`src/rtl/swi_pkg.sv`:
```
// Shared constants and event record layout for the switch event capture slice.
package swi_pkg;

  localparam int unsigned NBITS_TOP = 8;
  localparam int unsigned IDX_W     = $clog2(NBITS_TOP);

  typedef struct packed {
    logic             dir;
    logic [IDX_W-1:0] idx;
  } swi_ev_t;

endpackage

```
`src/rtl/swi_event_capture_if.sv`:
```
// Valid/ready event queue port: {dir, idx} records flowing from capture to consumer.
interface swi_event_capture_if #(
  parameter int unsigned NBITS = swi_pkg::NBITS_TOP
);

  logic                   EV_VALID;
  logic [$clog2(NBITS):0] EV_DATA;
  logic                   EV_READY;

  modport master (
    output EV_VALID,
    output EV_DATA,
    input  EV_READY
  );

  modport slave (
    input  EV_VALID,
    input  EV_DATA,
    output EV_READY
  );

endinterface

```
`src/rtl/swi_debounce_bit.sv`:
```
// One switch bit: two-flop synchronizer, debounce counter and stable/rise/fall registers.
module swi_debounce_bit #(
  parameter int unsigned DEB_CYCLES = 4
) (
  input  logic clk_2,
  input  logic rst_n,
  input  logic swi,
  output logic stable,
  output logic rise,
  output logic fall,
  output logic chg,
  output logic chg_dir
);

  localparam int unsigned CW = $clog2(DEB_CYCLES);

  logic          sync1;
  logic          sync2;
  logic [CW-1:0] cnt;
  logic          differ;

  assign differ  = sync2 ^ stable;
  // chg marks the edge on which stable takes the new value; the pending stage keys off it
  assign chg     = differ && (cnt == CW'(DEB_CYCLES - 1));
  assign chg_dir = sync2;

  always_ff @(posedge clk_2 or negedge rst_n) begin
    if (!rst_n) begin
      sync1  <= 1'b0;
      sync2  <= 1'b0;
      stable <= 1'b0;
      rise   <= 1'b0;
      fall   <= 1'b0;
      cnt    <= '0;
    end else begin
      sync1 <= swi;
      sync2 <= sync1;
      rise  <= chg & sync2;
      fall  <= chg & ~sync2;
      if (chg) begin
        stable <= sync2;
        cnt    <= '0;
      end else if (differ) begin
        cnt <= cnt + 1'b1;
      end else begin
        cnt <= '0;
      end
    end
  end

endmodule

```
`src/rtl/swi_event_capture.sv`:
```
// Debounces the SWI bank and queues one {dir, idx} event per debounced transition.
module swi_event_capture import swi_pkg::*; #(
  parameter int unsigned NBITS      = NBITS_TOP,
  parameter int unsigned DEB_CYCLES = 4,
  parameter int unsigned FIFO_DEPTH = 4
) (
  input  logic                  clk_2,
  input  logic                  rst_n,
  input  logic [NBITS-1:0]      SWI,
  output logic [NBITS-1:0]      SWI_STABLE,
  output logic [NBITS-1:0]      RISE,
  output logic [NBITS-1:0]      FALL,
  swi_event_capture_if.master   ev,
  output logic                  EV_OVERFLOW,
  input  logic                  OVF_CLR
);

  localparam int unsigned IW   = $clog2(NBITS);
  localparam int unsigned PW   = $clog2(FIFO_DEPTH);
  localparam int unsigned CNTW = PW + 1;

  typedef struct packed {
    logic          dir;
    logic [IW-1:0] idx;
  } ev_t;

  logic [NBITS-1:0] chg;
  logic [NBITS-1:0] chg_dir;
  logic [NBITS-1:0] pend;
  logic [NBITS-1:0] pdir;
  logic [NBITS-1:0] push_mask;
  logic [IW-1:0]    push_idx;
  logic             push;
  logic             pop;
  logic             ovf_set;

  ev_t              mem [FIFO_DEPTH];
  logic [PW-1:0]    rd_ptr;
  logic [PW-1:0]    wr_ptr;
  logic [CNTW-1:0]  count;

  for (genvar gi = 0; gi < NBITS; gi++) begin : g_bit
    swi_debounce_bit #(
      .DEB_CYCLES (DEB_CYCLES)
    ) u_deb (
      .clk_2   (clk_2),
      .rst_n   (rst_n),
      .swi     (SWI[gi]),
      .stable  (SWI_STABLE[gi]),
      .rise    (RISE[gi]),
      .fall    (FALL[gi]),
      .chg     (chg[gi]),
      .chg_dir (chg_dir[gi])
    );
  end

  // Downward scan so the lowest pending index is the last one written
  always_comb begin
    push_idx = '0;
    for (int unsigned i = NBITS; i > 0; i--) begin
      if (pend[i-1]) push_idx = IW'(i - 1);
    end
  end

  assign pop  = ev.EV_VALID && ev.EV_READY;
  assign push = (|pend) && ((count != CNTW'(FIFO_DEPTH)) || pop);

  always_comb begin
    push_mask = '0;
    if (push) push_mask[push_idx] = 1'b1;
  end

  // A change lands on an occupied pending slot unless that slot drains on the same edge
  assign ovf_set = |(chg & pend & ~push_mask);

  assign ev.EV_VALID = (count != '0);
  assign ev.EV_DATA  = ev.EV_VALID ? mem[rd_ptr] : '0;

  always_ff @(posedge clk_2 or negedge rst_n) begin
    if (!rst_n) begin
      pend        <= '0;
      pdir        <= '0;
      rd_ptr      <= '0;
      wr_ptr      <= '0;
      count       <= '0;
      EV_OVERFLOW <= 1'b0;
    end else begin
      pend <= (pend & ~push_mask) | chg;
      pdir <= (pdir & ~chg) | (chg_dir & chg);
      if (push) wr_ptr <= wr_ptr + 1'b1;
      if (pop)  rd_ptr <= rd_ptr + 1'b1;
      if (push && !pop) begin
        count <= count + 1'b1;
      end else if (pop && !push) begin
        count <= count - 1'b1;
      end
      if (ovf_set) begin
        EV_OVERFLOW <= 1'b1;
      end else if (OVF_CLR) begin
        EV_OVERFLOW <= 1'b0;
      end
    end
  end

  always_ff @(posedge clk_2) begin
    if (push) mem[wr_ptr] <= ev_t'{dir: pdir[push_idx], idx: push_idx};
  end

endmodule

```
`src/flat_wrapper.sv`:
```
// flat-port wrapper written by rule: the top's interface ports become plain ports
module swi_event_capture_flat import swi_pkg::*;
#(
  parameter int unsigned NBITS      = NBITS_TOP,
  parameter int unsigned DEB_CYCLES = 4,
  parameter int unsigned FIFO_DEPTH = 4
)
  (clk_2, rst_n, SWI, SWI_STABLE, RISE, FALL, EV_OVERFLOW, OVF_CLR, ev_EV_VALID, ev_EV_DATA, ev_EV_READY);
  swi_event_capture_if #(.NBITS(NBITS)) ev_i ();
  input  logic clk_2;
  input  logic rst_n;
  input  logic [NBITS-1:0] SWI;
  output logic [NBITS-1:0] SWI_STABLE;
  output logic [NBITS-1:0] RISE;
  output logic [NBITS-1:0] FALL;
  output logic EV_OVERFLOW;
  input  logic OVF_CLR;
  output wire logic [$bits(ev_i.EV_VALID)-1:0] ev_EV_VALID;
  output wire logic [$bits(ev_i.EV_DATA)-1:0] ev_EV_DATA;
  input wire logic [$bits(ev_i.EV_READY)-1:0] ev_EV_READY;
  assign ev_EV_VALID = ev_i.EV_VALID;
  assign ev_EV_DATA = ev_i.EV_DATA;
  assign ev_i.EV_READY = ev_EV_READY;
  swi_event_capture #(.NBITS(NBITS), .DEB_CYCLES(DEB_CYCLES), .FIFO_DEPTH(FIFO_DEPTH)) u_core (.clk_2(clk_2), .rst_n(rst_n), .SWI(SWI), .SWI_STABLE(SWI_STABLE), .RISE(RISE), .FALL(FALL), .ev(ev_i), .EV_OVERFLOW(EV_OVERFLOW), .OVF_CLR(OVF_CLR));
endmodule
```
`config.mk`:
```
export PLATFORM = ihp-sg13g2
export DESIGN_NAME = swi_event_capture_flat
export DESIGN_NICKNAME = d
export VERILOG_FILES = /design/src/rtl/swi_pkg.sv /design/src/rtl/swi_event_capture_if.sv /design/src/rtl/swi_debounce_bit.sv /design/src/rtl/swi_event_capture.sv /design/src/flat_wrapper.sv
export SDC_FILE = /design/constraint.sdc
export NUM_CORES = 1
export LEC_CHECK = 0
export ABC_AREA = 1
export BUFFER_PORTS_ARGS = -buffer_cell sg13g2_buf_2
export CAP_MARGIN = 10
export CORE_UTILIZATION = 50
export CTS_CLUSTER_DIAMETER = 40
export DETAILED_ROUTE_END_ITERATION = 16
export PLACE_DENSITY = 0.79
export SYNTH_ARGS = -nofsm -noshare
export SYNTH_HDL_FRONTEND = slang
export SYNTH_SLANG_ARGS = --single-unit
```
`constraint.sdc`:
```
create_clock -name clk_2 -period 1.3 [get_ports clk_2]
set_clock_uncertainty 0.15 [all_clocks]
set_input_delay 0.13 -clock clk_2 [delete_from_list [all_inputs] [get_ports clk_2]]
set_output_delay 0.13 -clock clk_2 [all_outputs]
set_load 0.005 [all_outputs]
```
==> flow_summary.yaml, run 1 <==
die:
  core_area_mm2: 0.0142
  ios: 42
  die_x_um: 157
  std_cell_rows: 31
  start_util_pct: 52.2
  taps: 0
  die-area_mm2: 0.0245
  die_y_um: 157
sta:
  setup_slack_ps: -70.9
  worstMarginPinSlew_ps: 277
  finalHoldViolations: 0
  rsz0062_at_grt: "yes"
  drv_fanout: 1
  setup_viol: 5
  slew_headroom_pct: 88.9
  clock.fmax_ghz: 0.729
  whs_ps: 45.1
  slew_violations: 0
  final.period_utilization_pct: 105
  period_needed_ps: 1370
routing:
  routed_via_density: 5.48
  dr.pass1.iters: 4
  drtAntennaViolNets: 0
  vias: 2982
  drtIter0Drc: 160
  drc: 0
  routed_wirelength_um: 11300
  routedWlPerCell_um: 20.8
setup_path:
  required_ps: 1370
  cp_max_fo: 2
  crit_type: "reg -> reg"
  cp_data_arrival_time_ps: 1440
  start_kind: "flip-flop"
  r2r_setup_slack_ps: -70
  cp-end-kind: "flip-flop"
global_route:
  grt_pass1_vias: 2977
  grt_max_degree: 17
  grt_pass1_wl_um: 17700
  antenna_found_initial: 0
  grt_usage_pct: 6.34
  grt_overflow_total: 0
cells_and_area:
  multi_input_area_mm2: 0.00229
  drive_gt1_share_pct: 24.6
  num-nets-final: 558
  final_util_pct: 63.1
  n_antenna_cell: 0
  final_area_mm2: 0.00895
  area_growth_pct: 21.0
  n_fill_cell: 707
  regArea_mm2: 0.00472
synth:
  synth_top_cell_by_area: "dfrbpq_1"
  ys_seq_elements: 96
  synth_top_area_share_pct: 63.6
  synth_cell_types: 24
  syn_area_mm2: 0.00740
  avgSynthCellArea_um2: 17.5
  synth_ff_type: "dfrbpq_1"
  postSynthCellCount: 422
  yosysSeqAreaShare_pct: 63.6
  synth.top_cells.by_area: "dfrbpq_1, nor2_1, nand2_1"
  yosysWarnings: 1
placed_design:
  place_area_mm2: 0.00797
  routabilityCongestion: 0.485
  dpl.hpwl_um: 8130
  dpl_worst_slack_ps: -56.2
  portBuffers: 41
pwr:
  power_mw: 10.8
  power.density_mw_per_mm2: 1210
  power_leakage_nw: 384
  ir_worst_vdd_uv: 22500
cts:
  htreeDepth: 4
  numCtsBuffers: 17
  cts_buffer_depth: 2
  cts_tree: "built"
  cts_root_buffer: "buf_4"
  clk_latency_ps: 340
  clk_pin_slew_ps: 30
  clkSinkCount: 96
outcome:
  status: "finished, violations left"
  failed_checks: "fanout limit, setup timing"
min_path:
  hold_class: "reg -> reg"
run:
  maxCapViolations: 0
-- per-layer routing --
metal   track usage [%]  vias up  wire length, um
Metal1                -     1613                -
Metal2             16.4     1300             6400
Metal3             9.66       69             4510
Metal4                0        0              382
Metal5                0        -                0
-- cells by family (layout without fill, tap and decap cells) --
family / after synthesis / in the layout / synth area share, %
multiplexers: 3 / 3 / 0.736
other: 1 / 16 / 0.0981
XOR/XNOR: 14 / 14 / 2.75
flip-flops: 96 / 96 / 63.6
AND/OR/NAND/NOR: 167 / 167 / 18.8
buffers and inverters: 87 / 194 / 7.14
AO/OA/AOI/OAI: 54 / 54 / 6.89
-- synth_stat cells, types with 5 or more instances --
master / count
a21oi_1: 20
buf_1: 25
dfrbpq_1: 96
inv_1: 59
nand2_1: 46
nand2_2: 5
nand2b_1: 18
nand3_1: 18
nor2_1: 48
nor2_2: 10
nor3_1: 17
o21ai_1: 29
xnor2_1: 12
-- through the flow --
stage,setup TNS (ps),instances
3_3_place_gp,-43.5,490
6_report,-294,544
4_1_cts,0,522
5_1_grt,-833,544
2_1_floorplan,0,437
3_5_place_dp,-78.3,490
-- cell usage in the layout, fill, tap and decap left out, types with 18 or more instances in the layout --
cell      instances
nor2_1           41
nand2_2          18
buf_1            54
nand3_1          18
dfrbpq_1         88
nand2b_1         18
inv_1            55
buf_2            46
nand2_1          33
buf_8            19
o21ai_1          29
-- worst max-delay path: stages, from the launching register on --
cell	delay, ps
dfrbpq_2	190
nor2_2	60
buf_2	90
o21ai_1	120
nor2_2	110
nand2_1	80
inv_1	70
a21oi_1	100
nand2b_1	60
nand2_1	70
nor2_1	80
nand2_1	70
-- power by group --
| part | total [mW] | switching [mW] | internal, mW |
|---|---|---|---|
| Sequential | 5.78 | 0.373 | 5.40 |
| Clock | 1.59 | 0.660 | 0.927 |
| Combinational | 3.46 | 1.94 | 1.51 |
-- worst paths after layout --
check	cells past startpoint	to	start
min in group asynchronous	2	u_core.g_bit[6].u_deb.fall	rst_n
max reg2reg	11	u_core.EV_OVERFLOW	u_core.pend[4]
min	0	u_core.g_bit[2].u_deb.chg_dir	u_core.g_bit[2].u_deb.sync1
max	11	u_core.EV_OVERFLOW	u_core.pend[4]
max in group asynchronous	4	u_core.g_bit[1].u_deb.stable	rst_n
min reg2reg	0	u_core.g_bit[2].u_deb.chg_dir	u_core.g_bit[2].u_deb.sync1
-- what timing repair did --
item	4_1_cts	5_1_grt
pin swaps	4	25
endpoints found under the hold margin	12	0
hold buffers	10	0
setup buffers	6	23
gates resized for setup	9	44
cloned	0	0
setup endpoints to repair	17	24
-- layout make-up --
| type | instances | share of cell area, % |
|---|---|---|
| inverter | 62 | 4.03 |
| timing repair buffer | 115 | 12.0 |
| tie | 16 | 1.30 |
| clock buffer | 17 | 4.38 |
| multi-input combinational | 238 | 25.6 |
| sequential | 96 | 52.7 |
-- sequential cells by signal, indices dropped and copies added, names as in the netlist, 3 cells and up --
name                        count
u_core.g_bit.u_deb.stable       8
u_core.g_bit.u_deb.fall         8
u_core.count                    3
u_core.pdir                     8
u_core.g_bit.u_deb.cnt         16
u_core.pend                     8
u_core.g_bit.u_deb.chg_dir      8
u_core.g_bit.u_deb.sync1        8
u_core.g_bit.u_deb.rise         8
u_core.mem                     16
Note: power is estimated with default switching activity, not from simulation.
==> run 2: changes to the inputs <==
- SKIP_LAST_GASP: unset -> 1
==> run 2 against run 1 <==
Compared with the run above:
- the flow still finishes with violations (fanout limit, setup timing)
- sequential cell count stayed put
- setup slack worse by 8.0 ps
- clock power hardly changed
- core utilization hardly changed
- die area stayed put
==> flow_summary.yaml, run 2 (same netlist as run 1, synthesis figures left out) <==
setup_path:
  crit_buf_inv: 2
  r2r_setup_slack_ps: -80
  path_delay_family: "simple AND/OR/NAND/NOR gates"
  r2r_cells: 11
  crit_type: "reg -> reg"
  cp_slowest_stage_delay_ps: 190
  cp_data_arrival_time_ps: 1440
  cpMostUsedCell: "nand2_1"
  slowest_stage: "dfrbpq_2"
  cp-end-kind: "flip-flop"
  cp_max_fo: 2
  crit_chain: "nor2_2, buf_2, o21ai_1, nor2_2, nand2_1, inv_1, a21oi_1, nand2b_1, nand2_1, nor2_1, nand2_1"
  required_ps: 1370
  start_kind: "flip-flop"
  rr_startpoint: "u_core.pend[4]"
  r2r_end: "u_core.EV_OVERFLOW"
cells_and_area:
  drive_gt1_share_pct: 24.4
  final_util_pct: 63.1
  top_regs: "u_core.g_bit.u_deb.cnt (16), u_core.mem (16)"
  area_growth_pct: 21.0
  final_cell_mix: "dfrbpq_1, inv_1, buf_1"
  num-nets-final: 558
  final_common_cell: "dfrbpq_1"
  n_antenna_cell: 0
pwr:
  switching_share_pct: 27.6
  power_frac_seq_pct: 53.4
  ir_worst_vdd_uv: 22500
  comb_power_share_pct: 32.0
  power.density_mw_per_mm2: 1210
  power_leakage_nw: 384
  netSwitchingPower_mw: 2.98
  power_mw: 10.8
  clockPowerShare_pct: 14.7
  p_int_mw: 7.84
min_path:
  hold_class: "reg -> reg"
  hold_depth: 0
  hp-start: "u_core.g_bit[2].u_deb.sync1"
  min_to: "u_core.g_bit[2].u_deb.chg_dir"
cts:
  cts_buffer_depth: 2
  htreeDepth: 4
  clkSinkCount: 96
  cts_tree: "built"
  clk_pin_slew_ps: 30
  clk_latency_ps: 340
  numCtsBuffers: 17
  cts_root_buffer: "buf_4"
die:
  taps: 0
  die_y_um: 157
  die_x_um: 157
  ios: 42
  die-area_mm2: 0.0245
  std_cell_rows: 31
  start_util_pct: 52.2
  core_area_mm2: 0.0142
sta:
  rsz0062_at_grt: "yes"
  fin_setup_tns_ps: -303
  period_needed_ps: 1380
  worstMarginPinSlew_ps: 277
  slew_headroom_pct: 88.9
  drv_fanout: 1
  final.period_utilization_pct: 106
  clock.fmax_ghz: 0.725
  setup_slack_ps: -78.8
  finalHoldViolations: 0
  slew_violations: 0
  setup_viol: 5
global_route:
  grt_pass1_wl_um: 17800
  antenna_found_initial: 0
  grt_usage_pct: 6.35
  grt_overflow_total: 0
  grt_pass1_vias: 2979
  grt_max_degree: 17
placed_design:
  portBuffers: 41
  dpl.hpwl_um: 8130
  routabilityCongestion: 0.485
routing:
  dr.pass1.iters: 4
  routed_via_density: 5.51
  vias: 2996
  drc: 0
  drtAntennaViolNets: 0
  routed_wirelength_um: 11300
  routedWlPerCell_um: 20.8
  drtIter0Drc: 160
outcome:
  status: "finished, violations left"
  failed_checks: "fanout limit, setup timing"
run:
  maxCapViolations: 0
run 2: worst reg2reg max path, stage by stage (launching register included):
cell and delay (ps):
dfrbpq_2 190, nor2_2 60, buf_2 90, o21ai_1 120, nor2_2 110, nand2_1 80
inv_1 70, a21oi_1 100, nand2b_1 60, nand2_1 70, nor2_1 80, nand2_1 70
run 2: per-layer routing:
layer	global-route usage, %	share of wire, %	routed length, um	vias up
Metal3	9.65	40	4510	70
Metal1	-	-	-	1614
Metal4	0	3.2	361	0
Metal5	0	0	0	-
Metal2	16.5	57	6420	1312
run 2: repair_timing:
item                                    4_1_cts  5_1_grt
pin swaps                                     4       25
gates resized for setup                       8       44
setup buffers                                 6       23
hold endpoints to repair                     12        0
hold buffers                                 10        0
endpoints found under the setup margin       17       24
run 2: power by group through the flow:
| stage | sequential [mW] | combinational [mW] | clock [mW] |
|---|---|---|---|
| global route | 5.86 | 3.83 | 1.75 |
| detailed placement | 5.78 | 2.77 | 0 |
| finish | 5.77 | 3.46 | 1.59 |
| floorplan | 5.70 | 1.93 | 0 |
| CTS | 5.75 | 2.91 | 1.63 |
| global placement | 5.75 | 2.68 | 0 |
run 2: final cells by class:
| cell class | count | area, um2 |
|---|---|---|
| inverter | 62 | 361 |
| fill | 708 | 5230 |
| clock buffer | 17 | 392 |
| tie | 16 | 116 |
| timing repair buffer | 115 | 1070 |
| multi-input combinational | 238 | 2290 |
| sequential | 96 | 4720 |
run 2: through the flow:
| step | std cells | worst slack [ps] | hold slack, ps | area [um2] |
|---|---|---|---|---|
| floorplan | 437 | 92.1 | 12.2 | 7500 |
| global placement | 490 | -43.5 | 33.8 | 7970 |
| detailed placement | 490 | -56.2 | 36.2 | 7970 |
| CTS | 522 | -10.1 | 25.0 | 8590 |
| global route | 544 | -178 | 51.0 | 8950 |
| finish | 544 | -78.8 | 45.1 | 8950 |
run 2: how the worst max path moves through the flow:
| stage | cells past startpoint | startpoint | slack (ps) | to |
|---|---|---|---|---|
| after floorplan | 9 | u_core.pend[0] | 90 | u_core.mem[3][1] |
| after global placement | 9 | u_core.pend[1] | -40 | u_core.mem[3][1] |
| after detailed placement | 9 | u_core.pend[1] | -60 | u_core.mem[3][1] |
| after CTS | 5 | u_core.rd_ptr[0] | -10 | ev_EV_DATA[1] |
| after global routing | 11 | u_core.pend[4] | -180 | u_core.EV_OVERFLOW |
| final | 11 | u_core.pend[4] | -80 | u_core.EV_OVERFLOW |
==> run 3: changes to the inputs <==
- SYNTH_HIERARCHICAL: unset -> 1
==> run 3 against run 2 <==
Compared with the run above:
- synthesized cell count shrank 3.1%
- setup slack lost 14 ps
- first-iteration DRC count is the same
- total power grew 1.2%
- worst hold slack lost 1.2 ps
- highest routed layer unchanged
- critical endpoint is now u_core/EV_OVERFLOW
- the flow still finishes with violations (fanout limit, setup timing)
- die area shrank 0.31%
- core utilization grew 2.3 points
==> flow_summary.yaml, run 3 <==
run:
  maxCapViolations: 0
setup_path:
  cp_data_arrival_time_ps: 1460
  r2r_cells: 12
  crit_path_start: "u_core/pend[5]"
  cp_max_fo: 8
  slowest_stage: "o21ai_1"
  r2r_end: "u_core/EV_OVERFLOW"
  path_delay_family: "simple AND/OR/NAND/NOR gates"
  crit_chain: "buf_2, inv_2, nand2_2, nand2_2, nand2_2, nand2_2, nand2_2, nand2_2, o21ai_1, nor2_1, nor3_2, nand2_1"
  crit_cells: 12
  required_ps: 1370
  cp_slowest_stage_delay_ps: 210
  cp-end-kind: "flip-flop"
  r2r_setup_slack_ps: -90
  cpMostUsedCell: "nand2_2"
  crit_buf_inv: 2
  crit_type: "reg -> reg"
  start_kind: "flip-flop"
  rr_startpoint: "u_core/pend[5]"
  endpoint: "u_core/EV_OVERFLOW"
die:
  die_x_um: 156
  core_area_mm2: 0.0142
  die-area_mm2: 0.0245
  ios: 42
  start_util_pct: 52.0
  die_y_um: 156
  std_cell_rows: 31
  taps: 0
synth:
  synth.top_cells.by_area: "dfrbpq_1, nand2_1, nor2_1"
  synth_top_cell_by_area: "dfrbpq_1"
  synth_ff_type: "dfrbpq_1"
  ys_seq_elements: 96
  yosysWarnings: 12
  postSynthCellCount: 409
  yosysSeqAreaShare_pct: 63.8
  synth_cell_types: 26
  yosys-top-cells-count: "dfrbpq_1, nand2_1, nor2_1"
  synth_top_area_share_pct: 63.8
  avgSynthCellArea_um2: 18.0
  syn_area_mm2: 0.00737
  synthMostInstantiatedCell: "dfrbpq_1"
cells_and_area:
  final_common_cell: "dfrbpq_1"
  n_fill_cell: 669
  num-nets-final: 580
  area_growth_pct: 26.0
  final_area_mm2: 0.00928
  top_regs: "u_core/g_bit.u_deb/cnt (16), u_core/mem (16)"
  final_util_pct: 65.5
  final_cell_mix: "dfrbpq_1, buf_2, buf_1"
  drive_gt1_share_pct: 29.2
  n_antenna_cell: 0
routing:
  routedWlPerCell_um: 21.0
  vias: 3147
  drtIter0Drc: 160
  dr.pass1.iters: 4
  routed_wirelength_um: 11900
  drtAntennaViolNets: 0
  drc: 0
  routed_via_density: 5.56
pwr:
  power.density_mw_per_mm2: 1180
  netSwitchingPower_mw: 3.03
  comb_power_share_pct: 33.0
  ir_worst_vdd_uv: 21000
  switching_share_pct: 27.7
  power_frac_seq_pct: 52.4
  clockPowerShare_pct: 14.6
  power_leakage_nw: 375
  p_int_mw: 7.91
  power_mw: 10.9
min_path:
  hold_depth: 0
  hold_class: "reg -> reg"
cts:
  clk_latency_ps: 340
  clk_pin_slew_ps: 40
  numCtsBuffers: 17
  clkSinkCount: 96
  cts_buffer_depth: 2
  htreeDepth: 4
  cts_tree: "built"
  cts_root_buffer: "buf_4"
sta:
  worstMarginPinSlew_ps: 248
  period_needed_ps: 1390
  drv_fanout: 1
  final.period_utilization_pct: 107
  fin_setup_tns_ps: -614
  rsz0062_at_grt: "yes"
  slew_headroom_pct: 90.1
  setup_viol: 15
  finalHoldViolations: 0
  clock.fmax_ghz: 0.718
  setup_slack_ps: -93.1
  slew_violations: 0
global_route:
  antenna_found_initial: 0
  grt_usage_pct: 6.52
  grt_overflow_total: 0
  grt_max_degree: 17
  grt_pass1_vias: 3113
  grt_pass1_wl_um: 18400
placed_design:
  place_area_mm2: 0.00815
  portBuffers: 41
  dpl.hpwl_um: 8330
  routabilityCongestion: 0.468
outcome:
  status: "finished, violations left"
  failed_checks: "fanout limit, setup timing"
[run 3: cell types whose count changed in the layout (fill, tap and decap cells not counted), sizes merged, moves of 3 or more]
cell,previous run,this run
nand2,51,63
or2,0,3
nand2b,18,13
o21ai,29,32
buf,122,132
[run 3: routing by layer]
metal | track usage (%) | routed length, um
Metal5 | 0 | 0
Metal2 | 17.1 | 6830
Metal3 | 9.65 | 4620
Metal4 | 0.131 | 446
[run 3: worst reg2reg max path, stage by stage (launching register included)]
cell and delay (ps):
dfrbpq_2 190, buf_2 80, inv_2 30, nand2_2 30
nand2_2 40, nand2_2 50, nand2_2 70, nand2_2 60
nand2_2 130, o21ai_1 210, nor2_1 80, nor3_2 100
nand2_1 60
[run 3: final cells by class]
type                    count  area (um2)  area share, %
tie cells                  16         116           1.25
repair buffers            126        1230           13.3
clock buffers              17         392           4.22
inverters                  61         381           4.11
flip-flops and latches     96        4710           50.8
multi-input cells         250        2450           26.4
[run 3: power groups by stage]
stage	Clock, mW	Combinational (mW)	Sequential, mW
5_1_grt	1.75	3.96	5.81
3_3_place_gp	0	2.60	5.72
4_1_cts	1.66	2.96	5.72
2_1_floorplan	0	1.79	5.68
3_5_place_dp	0	2.71	5.75
6_report	1.60	3.61	5.74
[run 3: how the worst min path moves through the flow]
stage	to	slack, ps	start
after floorplan	u_core/g_bit[0].u_deb/sync1	10	SWI[0]
after global placement	u_core/g_bit[5].u_deb/chg_dir	30	u_core/g_bit[5].u_deb/sync1
after detailed placement	u_core/g_bit[5].u_deb/chg_dir	30	u_core/g_bit[5].u_deb/sync1
after CTS	u_core/g_bit[5].u_deb/chg_dir	40	u_core/g_bit[5].u_deb/sync1
after global routing	u_core/g_bit[5].u_deb/chg_dir	50	u_core/g_bit[5].u_deb/sync1
final	u_core/g_bit[5].u_deb/chg_dir	40	u_core/g_bit[5].u_deb/sync1
[run 3: logic make-up (layout without fill, tap and decap cells)]
family	count (synthesis)	in the layout	share of synthesized area (%)
and+or+nand+nor	175	175	19.9
DFF	96	96	63.8
buffers and inverters	62	204	5.05
AOI/OAI and AO/OA	55	55	6.90
xor gates and xnor gates	15	15	2.96
muxes	5	5	1.28
other	1	16	0.0985
[run 3: what timing repair did]
action | in CTS | in global routing
hold endpoints to repair | 18 | 0
setup buffers | 16 | 22
endpoints found under the setup margin | 13 | 30
hold buffers | 11 | 0
pin swaps | 10 | 19
gates resized for setup | 14 | 52
[run 3: stage by stage]
stage	hold WS, ps	worst slack, ps	cells
after CTS	44.3	-76.0	547
after floorplan	12.2	53.4	424
after detailed placement	34.2	-99.8	503
after global routing	45.3	-161	566
after global placement	34.3	-57.0	503
final	43.9	-93.1	566
